### src/rtl/drive_pkg.sv
// Shared types and helpers for the drive mixer: mode encoding, the
// offset-binary centre code and the clamp used by the mixer.
package drive_pkg;

  typedef enum logic [1:0] {
    ST_OFF   = 2'd0,
    ST_DRIVE = 2'd1,
    ST_TRACK = 2'd2,
    ST_FAULT = 2'd3
  } state_t;

  localparam int MODE_W = 2;

  // Centre of an offset-binary field: 2^(w-1)-1, so 31 for a 6-bit field.
  function automatic int center_code(input int in_w);
    return (1 << (in_w - 1)) - 1;
  endfunction

  function automatic int saturate(input int value, input int hi);
    if (value < 0) return 0;
    if (value > hi) return hi;
    return value;
  endfunction

endpackage

### src/rtl/speed_ramp.sv
// One channel of the slew limiter: on a tick, move current toward target by
// at most step, never overshooting.
module speed_ramp #(
  parameter int SPD_W = 8
) (
  input  logic [SPD_W-1:0] target,
  input  logic [SPD_W-1:0] current,
  input  logic             tick,
  input  logic [SPD_W-1:0] step,
  output logic [SPD_W-1:0] next_current
);

  logic             rising;
  logic [SPD_W-1:0] diff;
  logic [SPD_W-1:0] delta;

  always_comb begin
    rising       = (target >= current);
    diff         = rising ? (target - current) : (current - target);
    delta        = (diff < step) ? diff : step;
    next_current = current;
    if (tick) next_current = rising ? (current + delta) : (current - delta);
  end

endmodule

### src/rtl/drive_mixer.sv
// Differential drive mixer: x/y command to left/right servo speed codes with
// saturation, slew ramping, a command watchdog and an OFF/DRIVE/TRACK/FAULT mode.
module drive_mixer
  import drive_pkg::*;
#(
  parameter int IN_W        = 6,
  parameter int SPD_W       = 8,
  parameter int NEUTRAL     = 128,
  parameter int Y_GAIN      = 4,
  parameter int X_GAIN      = 1,
  parameter int RAMP_STEP   = 4,
  parameter int RAMP_DIV    = 1000,
  parameter int WDOG_CYCLES = 50000000
) (
  input  logic              clk,
  input  logic              reset,
  input  logic              power,
  input  logic              image_mode,
  input  logic              cmd_valid,
  input  logic [IN_W-1:0]   cmd_x,
  input  logic [IN_W-1:0]   cmd_y,
  output logic [SPD_W-1:0]  speed_0,
  output logic [SPD_W-1:0]  speed_1,
  output logic              write_en_0,
  output logic              write_en_1,
  output logic [2:0]        step_0,
  output logic [2:0]        step_1,
  output logic [MODE_W-1:0] mode
);

  localparam int CENTER     = center_code(IN_W);
  localparam int MIX_W      = SPD_W + IN_W + 4;
  localparam int SPD_MAX    = (1 << SPD_W) - 1;
  localparam int STEP_CLAMP = (RAMP_STEP > SPD_MAX) ? SPD_MAX : RAMP_STEP;
  localparam int PRE_W      = $clog2(RAMP_DIV + 1);
  localparam int WD_W       = $clog2(WDOG_CYCLES + 1);

  state_t                   state_reg, state_next;
  logic [PRE_W-1:0]         presc_reg;
  logic [WD_W-1:0]          wdog_reg;
  logic                     tick, wdog_expire;
  logic                     write_en_reg;
  logic [2:0]               step_0_reg, step_1_reg;
  logic signed [MIX_W-1:0]  x_off, y_off;
  logic signed [MIX_W-1:0]  mix [2];
  logic [SPD_W-1:0]         mix_sat [2];
  logic [SPD_W-1:0]         target_reg [2];
  logic [SPD_W-1:0]         speed_reg [2];
  logic [SPD_W-1:0]         ramp_next [2];

  assign tick        = (presc_reg == PRE_W'(RAMP_DIV - 1));
  assign wdog_expire = (state_reg == ST_DRIVE) && (wdog_reg == WD_W'(WDOG_CYCLES - 1));

  assign x_off  = $signed(MIX_W'(cmd_x)) - MIX_W'(CENTER);
  assign y_off  = $signed(MIX_W'(cmd_y)) - MIX_W'(CENTER);
  assign mix[0] = MIX_W'(NEUTRAL) + MIX_W'(Y_GAIN) * y_off + MIX_W'(X_GAIN) * x_off;
  assign mix[1] = MIX_W'(NEUTRAL) + MIX_W'(Y_GAIN) * y_off - MIX_W'(X_GAIN) * x_off;

  // A fresh command always beats a watchdog expiry and is the only way out of FAULT.
  always_comb begin
    state_next = ST_DRIVE;
    if (!power)                                        state_next = ST_OFF;
    else if (image_mode)                               state_next = ST_TRACK;
    else if (cmd_valid)                                state_next = ST_DRIVE;
    else if ((state_reg == ST_FAULT) || wdog_expire)   state_next = ST_FAULT;
  end

  always_ff @(posedge clk) begin
    if (reset) begin
      state_reg    <= ST_OFF;
      presc_reg    <= '0;
      wdog_reg     <= '0;
      write_en_reg <= 1'b1;
      step_0_reg   <= '0;
      step_1_reg   <= '0;
    end else begin
      state_reg    <= state_next;
      presc_reg    <= tick ? '0 : presc_reg + 1'b1;
      wdog_reg     <= ((state_reg == ST_DRIVE) && (state_next == ST_DRIVE) && !cmd_valid)
                      ? wdog_reg + 1'b1 : '0;
      write_en_reg <= (state_next != ST_TRACK);
      if (state_next != ST_TRACK) begin
        step_0_reg <= '0;
        step_1_reg <= '0;
      end else if (cmd_valid && (cmd_x != '0)) begin
        step_0_reg <= cmd_x[IN_W-1 -: 3];
        step_1_reg <= 3'd7 - cmd_x[IN_W-1 -: 3];
      end
    end
  end

  // Targets sit at neutral outside DRIVE so a later DRIVE entry starts from rest.
  for (genvar gi = 0; gi < 2; gi++) begin : g_chan
    assign mix_sat[gi] = SPD_W'(saturate(int'(mix[gi]), SPD_MAX));

    speed_ramp #(.SPD_W(SPD_W)) u_ramp (
      .target       (target_reg[gi]),
      .current      (speed_reg[gi]),
      .tick         (tick),
      .step         (SPD_W'(STEP_CLAMP)),
      .next_current (ramp_next[gi])
    );

    always_ff @(posedge clk) begin
      if (reset) begin
        target_reg[gi] <= SPD_W'(NEUTRAL);
        speed_reg[gi]  <= SPD_W'(NEUTRAL);
      end else begin
        if (state_next != ST_DRIVE)
          target_reg[gi] <= SPD_W'(NEUTRAL);
        else if (cmd_valid)
          target_reg[gi] <= mix_sat[gi];
        if ((state_next == ST_OFF) || (state_next == ST_TRACK))
          speed_reg[gi] <= SPD_W'(NEUTRAL);
        else
          speed_reg[gi] <= ramp_next[gi];
      end
    end
  end

  assign speed_0    = speed_reg[0];
  assign speed_1    = speed_reg[1];
  assign write_en_0 = write_en_reg;
  assign write_en_1 = write_en_reg;
  assign step_0     = step_0_reg;
  assign step_1     = step_1_reg;
  assign mode       = state_reg;

endmodule

### config.mk
export PLATFORM = asap7
export DESIGN_NAME = drive_mixer
export DESIGN_NICKNAME = d
export VERILOG_FILES = /design/src/rtl/drive_pkg.sv /design/src/rtl/speed_ramp.sv /design/src/rtl/drive_mixer.sv
export SDC_FILE = /design/constraint.sdc
export NUM_CORES = 1
export LEC_CHECK = 0
export BUFFER_PORTS_ARGS = -buffer_cell BUFx4_ASAP7_75t_R
export CORE_UTILIZATION = 40
export CORNER = BC
export CTS_CLUSTER_SIZE = 24
export DETAILED_ROUTE_END_ITERATION = 8
export PLACE_DENSITY = 0.57
export SYNTH_ARGS = -nofsm -noshare
export SYNTH_HDL_FRONTEND = slang
export SYNTH_SLANG_ARGS = --single-unit
### constraint.sdc
# times in ps, capacitances in fF
create_clock -name clk -period 580 [get_ports clk]
set_clock_uncertainty 10 [all_clocks]
set_input_delay 145 -clock clk [delete_from_list [all_inputs] [get_ports clk]]
set_output_delay 145 -clock clk [all_outputs]
set_load 5 [all_outputs]
* After elaboration in Yosys (flattened, before gate mapping)
Memories as Yosys holds them, arrays and structs flattened. Cells that the tools add are included.
Cells by class: add/subtract/negate cells 16, multiply operators 0, divide/modulo/power cells 0, order comparisons 8, eq/ne operators 8, shifts and indexed selects 0, mux-type cells 47, bitwise gates (word level) 9, reductions and logical operators 12
Operators by type and width (count):
- $mux 8 | 22
- $sub 8x8->8 | 6
- $add 26x1->26 const B | 1
- $eq 26x26->1 const B | 1
- $gt 11x9->1 const B | 2
- $lt 11x1->1 const B | 2
- $mux 1 | 21
- $add 8x8->8 | 2
- $ge 8x8->1 | 2
- $lt 8x3->1 const B | 2
- $sub 6x5->7 const B | 2
- $add 10x7->11 | 1
- $sub 10x7->11 | 1
- $add 10x1->10 const B | 1
- $add 9x9->10 const A | 1
- $eq 10x10->1 const B | 1
- $mux 2 | 4
- $or 1x1->1 | 8
- $reduce_bool 6->1 | 1
- $reduce_or 2->1 | 3
- $eq 2x1->1 const B | 2
- $eq 2x2->1 const B | 2
- $logic_and 1x1->1 | 4
- $sub 3x3->3 const A | 1
- other kinds (6) | 7
Storage, ports and cells: bits in registers 45, bits in latches 0, bits in writable memories 32, ROM bits 0, bits of input ports 17, output and inout port bits 26, word-level logic and storage cells 108, memories 2
Memory list:
- speed_reg | words 2, bits a word 8, rd ports 2, clocked after memory_dff 0, wr ports 2, RTL line drive_mixer.sv:48 | logic [SPD_W-1:0] speed_reg [2];
- target_reg | words 2, bits a word 8, rd ports 2, clocked after memory_dff 0, wr ports 2, RTL line drive_mixer.sv:47 | logic [SPD_W-1:0] target_reg [2];

* Logic depth before layout (Yosys ltp)
Gate-level depths: netlist (run 1).
word-level depth 14, mapped depth 17, mapped depth without buffers 16

* Hierarchy
From an unflattened synthesis (run 1), not the netlist that was laid out.
Unflattened totals: cell total of the unflattened synthesis 1072, area, all modules 128.085 µm²
Modules (own cells, without submodules):
- speed_ramp | instances 2, cells an instance 338, area an instance 38.025 µm², seq. area each 0.000 µm²
- drive_mixer | instances 1, cells an instance 396, area an instance 52.036 µm², seq. area each 22.453 µm²

* Worst setup path after synthesis (run 1)
No wires, ideal clock.
path kind input to register, start point input cmd_x[0], end point memory target_reg[0][7], setup time 15.1 ps, arrival 454.4 ps, required time 554.9 ps, slack 100.5 ps, cell stages on the path 14, path buffers 1, path through BUFx2 -> AND3x1 -> XOR2x2 -> FAx1 -> INVx1 -> FAx1 -> FAx1 -> FAx1 -> XNOR2x2 -> XNOR2x2 -> AOI21x1 -> AO21x1 -> AO32x1 -> INVx1
RTL lines:
- start: declaration | RTL line drive_mixer.sv:20 | input logic [IN_W-1:0] cmd_x,
- end: declaration | RTL line drive_mixer.sv:47

==> metrics.txt, run 1 <==
Synth cell types 44; CTS sink cnt 77; maximum root-to-sink buffer count 2; HPWL after DPL 1.38 mm; Hold Fails Final Rpt 0; Crit path buffers/inverters 1; post-cts resize count 0; status finished clean; worst slack, placed 85.2 ps; CP peak stage delay 63 ps; Routed Antenna Nets 0; die height 16.4 um; Std-Cell Rows 53; Root Buffer BUFx4; slew margin rel. 56.9%; WP data required 616 ps; sequential cell area fraction in the yosys report 27.0%; crit path kind reg -> reg; TritonCTS Buffers 9; Synth Cell Area 83.0 sq um; total power 495 uW; Critical R2R Launch speed_reg[1][3]; share of the synthesized area in the top cell type 27.0%; Synth Instances 675; critical-path maximum fanout 13; worst slew pin tran 138 ps; Final WS setup 98.7 ps; CTS Hold Buffers Added 0; Final Max Tran Viols 0; Placer Congestion 0.545; Final period util 83.0%; crit path DAT 518 ps; M4 routed WL 121 um; Avg Vias per Cell 7.39; Total Routing Usage GR 7.83%; crit-path cells INVx2 > NOR2x1 > AOI21x1 > AO211x2 > NAND2x1 > OA21x2 > OA211x2 > AND2x2 > AND3x1 > FAx1 > AND2x2 > OAI21x1 > OR4x1 > OA211x2 > OR5x1; R2R Setup Slk 99 ps; Yosys reg bits 77; CP Capture Type flip-flop; Routed WL 1.71 mm; initial DRC count 142; clock period minus worst slack 481 ps; startpoint types flip-flop; CP max stage cell DFFHQNx1; Clk Latency, worst-skew pair 49 ps; Placeable Area 206 sq um; Critical Path Start speed_reg[1][3]; Syn Nets 701; dominant synthesized flop cell DFFHQNx1; Peak VDD IR 2020 uV; Top delay family on crit path simple AND/OR/NAND/NOR gates; RSZ-0062 raised after global routing false; Nets 731; share of cells above drive strength 1 34.3%; Port Buffers 42; largest net degree at the start of global routing 27; R2R depth 15; critical path depth 15; Synth warnings 1; FMAX 2080 MHz; Max Cap Viol 0; Power Density 5460 nW/um^2; GRT overflow 0; Final Setup Violations 0; worst setup path end speed_reg[1][6]; WL M2 734 um; Post-synth ARST share 0%; area grow syn2layout 9.17%; # DRC 0; setup bufs post-CTS 0; vias in the first global route 5612; Max H-tree Level 3; via count 6019; max FFs per register 26; io pins 43; Top Metal Used M5; Sum Neg Setup Slack 0 ps; Avg Cell Area, Syn 0.123 sq um; r2r endpoint speed_reg[1][6]; largest cells by area after synthesis DFFHQNx1, NAND2x1, AND3x1; die width 16.4 um; # diodes 0; Initial Utilization 40.4%; Clk pin slew, worst setup/hold paths 19 ps; Synth area leader DFFHQNx1; routed len/inst 2.10 um; First-pass DRT Iterations 4; CTS tree done; Die Footprint 269 sq um; Lkg Pwr 63.0 nW; type of the tightest min-delay check reg -> reg; first-pass GRT wire length 2.72 mm; M3 wire length 834 um
==> worst reg2reg max path, delay by kind of cell (launching register included) <==
family	cells	stage delay (ps)
simple gates	7	190
fa+ha+maj	1	34
flops	1	63
buf+inv	1	22
compound gates	6	162
==> metal layers <==
metal / vias up / track usage [%]
M1: 2399 / -
M2: 3346 / 18.9
M3: 254 / 15.5
M4: 20 / 2.27
M5: 0 / 1.38
M6: 0 / 0
M7: - / 0
==> per-stage QoR <==
step | utilization [%] | instances | cell area (sq um) | hold WS, ps
CTS | 44.1 | 815 | 90.6 | 29.1
global placement | 43.2 | 800 | 88.7 | 28.6
global route | 44.1 | 815 | 90.6 | 31.5
finish | 44.1 | 815 | 90.6 | 29.5
floorplan | - | 675 | 83.0 | 26.9
detailed placement | 43.2 | 800 | 88.7 | 28.7
==> cells by family after synthesis <==
logic type,after synthesis,synth area share (%)
simple gates,274,30.6
buf+inv,92,5.71
compound gates,169,24.4
flops,77,27.0
xor+xnor,42,8.13
fa+ha+maj,21,4.11
==> worst min path at each step <==
| stage | endpoint | slack (ps) | depth (start not counted) | start |
|---|---|---|---|---|
| global placement | speed_reg[0][0] | 29 | 1 | speed_reg[0][0] |
| floorplan | speed_reg[0][0] | 27 | 1 | speed_reg[0][0] |
| detailed placement | speed_reg[0][0] | 29 | 1 | speed_reg[0][0] |
| global route | speed_reg[0][0] | 31 | 1 | speed_reg[0][0] |
| finish | speed_reg[0][0] | 30 | 1 | speed_reg[0][0] |
| CTS | speed_reg[0][0] | 29 | 1 | speed_reg[0][0] |
==> cell type report <==
cell class | instances | area (sq um)
Clock buffer | 12 | 1.62
Timing Repair Buffer | 42 | 4.29
Multi-Input combinational cell | 506 | 55.8
Clock inverter | 3 | 0.306
Tap cell | 106 | 3.09
Inverter | 69 | 3.05
Sequential cell | 77 | 22.5
Fill cell | 1066 | 115
==> cell usage in the layout (no fill, tap or decap), drive strengths merged, types with 3 or more instances in the layout <==
cell type   n
AO21       41
NOR2       13
NOR3        5
AO31        3
AOI211      5
OR2        18
XOR2       13
OR3        41
AND4        8
OAI21      18
MAJ        12
AO22        6
NAND2      69
FA          9
AND3       55
AO221       3
OR4        10
AND2       44
OAI22       3
OR5         6
OA21       24
DFFHQN     77
AO32        9
OA211      21
INV        72
BUF        54
AO211       6
AND5        3
XNOR2      29
AOI21      23
==> power breakdown <==
part / internal (mW) / leakage, nW / switching [mW] / total [mW]
Clock: 0.0760 / 1.61 / 0.0755 / 0.151
Combinational: 0.0651 / 48.9 / 0.0717 / 0.137
Sequential: 0.203 / 12.5 / 0.00384 / 0.207
Total: 0.344 / 63.0 / 0.151 / 0.495
==> Yosys cell counts (2+ instances only) <==
cell type and instances:
NOR3x1 5, OA211x2 21, NOR2x1 13, INVx2 2, AO221x1 3, AO22x1 6, OA31x2 2, AND4x1 8
DFFHQNx1 77, AO31x2 3, OR5x1 5, AOI22x1 2, OAI22x1 3, AO32x1 9, AOI221x1 2, AOI211x1 5
AND2x2 43, XNOR2x2 28, AO21x1 41, MAJx2 12, AOI21x1 23, OR4x1 10, XOR2x2 13, OR3x1 31
INVx1 67, AO211x2 6, AND3x1 54, OAI21x1 18, NAND3x1 2, OR3x2 8, AND5x1 3, FAx1 9
OR2x2 13, OA21x2 24, NAND2x1 69, OR2x4 5, BUFx2 22, OR3x4 2
No activity file was read; power rests on OpenSTA's default activity.
==> inputs of run 2 (changes only) <==
==> constraint.sdc (replaced) <==
# times in ps, capacitances in fF
create_clock -name clk -period 450 [get_ports clk]
set_clock_uncertainty 10 [all_clocks]
set_input_delay 112.5 -clock clk [delete_from_list [all_inputs] [get_ports clk]]
set_output_delay 112.5 -clock clk [all_outputs]
set_load 5 [all_outputs]
==> run 2 against run 1 <==
Against the previous run: utilization increased by 0.82 points; critical path type unchanged; design area is 1.9% higher; sequential power is 29% higher; wire length grew 2.5%; worst hold slack got worse by 0.95 ps.
==> metrics.txt, run 2 (synthesis gave the netlist of run 1 again) <==
status finished clean (unchanged); Critical Path Start speed_reg[1][1] (was speed_reg[1][3]); type of the tightest min-delay check reg -> reg (unchanged); First-pass DRT Iterations 3 (was 4); routed len/inst 2.10 um (about the same); largest net degree at the start of global routing 19 (was 27); Clk pin slew, worst setup/hold paths 19 ps (about the same); Flop pwr share 40.8% (was 41.7%); CP peak stage delay 50 ps (was 63 ps); sw frac 30.3% (was 30.5%); Final Max Tran Viols 0 (unchanged); vias in the first global route 5690 (was 5612); die height 16.4 um (unchanged); Initial Utilization 40.4% (unchanged); Final Setup Violations 0 (unchanged); Routed Antenna Nets 0 (unchanged); Crit path buffers/inverters 1 (unchanged); CP Capture Type flip-flop (unchanged); Hold Fails Final Rpt 0 (unchanged); Top delay family on crit path simple AND/OR/NAND/NOR gates (unchanged); Power Density 7050 nW/um^2 (was 5460 nW/um^2); initial DRC count 170 (was 142); max FFs per register 26 (unchanged); Lkg Pwr 65.1 nW (was 63.0 nW); via count 6061 (was 6019); Port Buffers 42 (unchanged); total power 651 uW (was 495 uW); Placed Cells incl. Taps 818 (was 800); commonest non-fill, non-tap cell in the layout DFFHQNx1 (unchanged); die width 16.4 um (unchanged); Total Routing Usage GR 8.11% (was 7.83%); slew margin rel. 72.6% (was 56.9%); setup bufs post-CTS 0 (unchanged); Routed WL 1.75 mm (was 1.71 mm); maximum root-to-sink buffer count 2 (unchanged); Root Buffer BUFx4 (unchanged); GRT overflow 0 (unchanged); # fillers 1006 (was 1066); Finished Layout Cells 834 (was 815); most frequent cells in the layout DFFHQNx1, NAND2x1, INVx1, AND3x1, BUFx4 (unchanged); Combinational Power Share 28.2% (was 27.7%); critical-path maximum fanout 8 (was 13); Avg Vias per Cell 7.27 (was 7.39); sw power 197 uW (was 151 uW); io pins 43 (unchanged); CTS sink cnt 77 (unchanged); FMAX 2350 MHz (was 2080 MHz); CTS Hold Buffers Added 0 (unchanged); Sum Neg Setup Slack 0 ps (unchanged); share of cells above drive strength 1 36.1% (was 34.3%); crit path DAT 463 ps (was 518 ps); post-cts resize count 0 (unchanged); Std-Cell Rows 53 (unchanged); CTS tree done (unchanged); HPWL after DPL 1.42 mm (was 1.38 mm); crit path kind reg -> reg (unchanged); r2r endpoint speed_reg[1][6] (unchanged); RSZ-0062 raised after global routing false (unchanged); area grow syn2layout 11.2% (was 9.17%); R2R Setup Slk 24 ps (was 99 ps); CP max stage cell DFFHQNx1 (unchanged); worst setup path end speed_reg[1][6] (unchanged); critical path depth 15 (unchanged); R2R depth 15 (unchanged); Peak VDD IR 2240 uV (was 2020 uV); crit-path cells INVx2 > OA211x2 > OR3x2 > AO211x2 > AND2x2 > OA21x2 > OA211x2 > AND2x2 > AND3x1 > FAx1 > AND2x2 > OAI21x1 > OR4x1 > OA211x2 > OR5x1 (was INVx2 > NOR2x1 > AOI21x1 > AO211x2 > NAND2x1 > OA21x2 > OA211x2 > AND2x2 > AND3x1 > FAx1 > AND2x2 > OAI21x1 > OR4x1 > OA211x2 > OR5x1); clock period minus worst slack 426 ps (was 481 ps); startpoint types flip-flop (unchanged); first-pass GRT wire length 2.79 mm (was 2.72 mm); Max H-tree Level 3 (unchanged); Nets 749 (was 731); # diodes 0 (unchanged); Clk Latency, worst-skew pair 49 ps (about the same); Die Footprint 269 sq um (unchanged); worst slew pin tran 87.8 ps (was 138 ps); Critical R2R Launch speed_reg[1][1] (was speed_reg[1][3]); Max Cap Viol 0 (unchanged); Final period util 94.8% (was 83.0%); Placeable Area 206 sq um (unchanged); WP data required 487 ps (was 616 ps); TritonCTS Buffers 9 (unchanged); clock power share 30.9% (was 30.6%); Pint 454 uW (was 344 uW); Placer Congestion 0.550 (was 0.545); # DRC 0 (unchanged); Hold Slack 28.5 ps (was 29.5 ps)
[run 2: cell count changes in the layout (fill, tap and decap cells not counted)]
cell and change:
BUFx2 +2, BUFx24 +1, BUFx3 +18, BUFx12 -2, INVx3 +1, INVx1 -1, INVx2 +1, INVx6 +1
INVx5 -2
[run 2: through the flow]
| step | worst slack [ps] | utilization [%] | area [sq um] |
|---|---|---|---|
| floorplan | 3.04 | - | 83.0 |
| global placement | 27.6 | 43.9 | 90.3 |
| detailed placement | 21.4 | 43.9 | 90.3 |
| CTS | 25.1 | 44.9 | 92.3 |
| global route | 11.0 | 44.9 | 92.3 |
| finish | 23.6 | 44.9 | 92.3 |
[run 2: power by group through the flow]
stage / clock [mW] / combinational, mW / sequential, mW
after floorplan: 0 / 0.155 / 0.275
after global placement: 0 / 0.182 / 0.276
after detailed placement: 0 / 0.183 / 0.276
after CTS: 0.204 / 0.184 / 0.266
after global routing: 0.212 / 0.191 / 0.266
final: 0.201 / 0.184 / 0.266
[run 2: area by class of cell]
type | count | area, sq um | share of cell area, %
inverters | 69 | 3.06 | 3.32
clock buffers | 13 | 1.74 | 1.88
multi-input cells | 506 | 55.8 | 60.5
well taps | 106 | 3.09 | 3.35
clock inverters | 3 | 0.292 | 0.316
repair buffers | 60 | 5.86 | 6.35
flip-flops and latches | 77 | 22.5 | 24.3
[run 2: worst min-delay path by stage]
stage | start | endpoint | slack [ps] | cells after the start
final | speed_reg[0][0] | speed_reg[0][0] | 29 | 1
after CTS | speed_reg[0][0] | speed_reg[0][0] | 29 | 1
after floorplan | speed_reg[0][0] | speed_reg[0][0] | 27 | 1
after global placement | speed_reg[0][0] | speed_reg[0][0] | 29 | 1
after global routing | speed_reg[0][0] | speed_reg[0][0] | 31 | 1
after detailed placement | speed_reg[0][0] | speed_reg[0][0] | 29 | 1
[run 2: per-layer routing]
metal	wire length, um	vias up	global-route usage, %
M3	859	227	16.0
M2	744	3370	19.3
M7	0	-	0
M5	31	0	1.85
M4	118	27	2.27
M1	-	2437	-
M6	0	0	0
==> inputs of run 3 (changes only) <==
--- a/config.mk
+++ b/config.mk
@@ -8,6 +8,7 @@
 export BUFFER_PORTS_ARGS = -buffer_cell BUFx4_ASAP7_75t_R
 export CORE_UTILIZATION = 40
 export CORNER = BC
+export CTS_BUF_LIST = BUFx4_ASAP7_75t_R
 export CTS_CLUSTER_SIZE = 24
 export DETAILED_ROUTE_END_ITERATION = 8
 export PLACE_DENSITY = 0.57
==> run 3 against run 2 <==
Against the previous run: utilization shrank 0.23 points; via count decreased by 0.54%; wire length is 0.46% lower; critical endpoint unchanged; largest cell class unchanged.
==> metrics.txt, run 3 (synthesis gave the netlist of run 1 again) <==
status finished clean (unchanged); Placed Area 90.3 sq um (unchanged); hold depth 1 (unchanged); io pins 43 (unchanged); via count 6028 (was 6061); Peak VDD IR 2030 uV (was 2240 uV); Max Cap Viol 0 (unchanged); R2R Setup Slk 23 ps (was 24 ps); worst hold path startpoint speed_reg[0][0] (unchanged); Max H-tree Level 3 (unchanged); Routed Antenna Nets 0 (unchanged); Die Footprint 269 sq um (unchanged); WP data required 487 ps (about the same); CP Capture Type flip-flop (unchanged); startpoint types flip-flop (unchanged); Final Setup Violations 0 (unchanged); Std-Cell Rows 53 (unchanged); # DRC 0 (unchanged); Final period util 94.8% (about the same); RSZ-0062 raised after global routing false (unchanged); Final Max Tran Viols 0 (unchanged); largest net degree at the start of global routing 19 (unchanged); Power Density 6670 nW/um^2 (was 7050 nW/um^2); r2r endpoint speed_reg[1][6] (unchanged); Placeable Area 206 sq um (unchanged); final instance area 91.9 sq um (was 92.3 sq um); Lkg Pwr 64.6 nW (was 65.1 nW); Placer Congestion 0.550 (unchanged); maximum root-to-sink buffer count 2 (unchanged); crit path kind reg -> reg (unchanged); die width 16.4 um (unchanged); Avg Vias per Cell 7.23 (was 7.27); Routed WL 1.75 mm (about the same); slew margin rel. 72.3% (was 72.6%); critical-path maximum fanout 8 (unchanged); TritonCTS Buffers 9 (unchanged); Critical R2R Launch speed_reg[1][1] (unchanged); post-cts resize count 0 (unchanged); R2R depth 15 (unchanged); CTS tree done (unchanged); total power 613 uW (was 651 uW); # diodes 0 (unchanged); area grow syn2layout 10.6% (was 11.2%); Clk pin slew, worst setup/hold paths 19 ps (about the same); HPWL after DPL 1.42 mm (unchanged); max FFs per register 26 (unchanged); initial DRC count 141 (was 170); vias in the first global route 5702 (was 5690); worst slack, placed 21.4 ps (unchanged); Clk Latency, worst-skew pair 48 ps (was 49 ps); clock period minus worst slack 427 ps (was 426 ps); WHS Endpoint speed_reg[0][0] (unchanged); routed len/inst 2.09 um (was 2.10 um); Initial Utilization 40.4% (unchanged); Nets 749 (unchanged); Final WS setup 23.3 ps (was 23.6 ps); crit path DAT 463 ps (about the same); CTS sink cnt 77 (unchanged); die height 16.4 um (unchanged); commonest non-fill, non-tap cell in the layout DFFHQNx1 (unchanged); first-pass GRT wire length 2.80 mm (was 2.79 mm); setup bufs post-CTS 0 (unchanged); CTS Hold Buffers Added 0 (unchanged); type of the tightest min-delay check reg -> reg (unchanged); share of cells above drive strength 1 36.1% (unchanged); Root Buffer BUFx4 (unchanged); worst slew pin tran 88.7 ps (was 87.8 ps); Port Buffers 42 (unchanged); First-pass DRT Iterations 4 (was 3); GRT overflow 0 (unchanged); Sum Neg Setup Slack 0 ps (unchanged); Hold Fails Final Rpt 0 (unchanged); Total Routing Usage GR 8.12% (was 8.11%); FMAX 2340 MHz (was 2350 MHz); most frequent cells in the layout DFFHQNx1, NAND2x1, INVx1, AND3x1, BUFx4 (unchanged)
-- run 3: metal layers --
layer | up-vias | track usage (%) | wire length (um)
M7 | - | 0 | 0
M6 | 0 | 0 | 0
M5 | 0 | 1.90 | 32
M4 | 27 | 2.27 | 120
M3 | 225 | 16.1 | 854
M2 | 3339 | 19.2 | 739
M1 | 2437 | - | -
-- run 3: cell type report --
class	count	area [sq um]
Fill cell	1010	114
Clock inverter	5	0.437
Multi-Input combinational cell	506	55.8
Clock buffer	11	1.12
Sequential cell	77	22.5
Inverter	69	3.06
Tap cell	106	3.09
Timing Repair Buffer	60	5.86
-- run 3: through the flow --
| stage | util, % | cells | hold slack [ps] |
|---|---|---|---|
| global placement | 43.9 | 818 | 28.6 |
| global route | 44.7 | 834 | 30.7 |
| floorplan | - | 675 | 26.9 |
| CTS | 44.7 | 834 | 29.2 |
| detailed placement | 43.9 | 818 | 28.7 |
| finish | 44.7 | 834 | 28.5 |
-- run 3: worst max path at each step --
stage | start | to | cells past startpoint
2_1_floorplan | cmd_x[0] | target_reg[0][7] | 14
3_3_place_gp | speed_reg[1][1] | speed_reg[1][6] | 15
3_5_place_dp | speed_reg[1][1] | speed_reg[1][6] | 15
4_1_cts | speed_reg[1][1] | speed_reg[1][6] | 15
5_1_grt | speed_reg[0][4] | speed_reg[0][7] | 15
6_report | speed_reg[1][1] | speed_reg[1][6] | 15
-- run 3: where the power goes --
group          total (mW)  internal, mW  leakage (nW)  switching, mW
registers           0.266         0.261          12.5        0.00424
clock network       0.164        0.0654          1.16         0.0982
logic               0.184        0.0895          50.9         0.0942
-- run 3: critical path: stages, from the launching register on --
cell and delay [ps]:
DFFHQNx1 50, INVx2 17, OA211x2 30, OR3x2 34, AO211x2 26, AND2x2 26, OA21x2 18, OA211x2 26
AND2x2 21, AND3x1 17, FAx1 21, AND2x2 23, OAI21x1 9, OR4x1 34, OA211x2 31, OR5x1 28
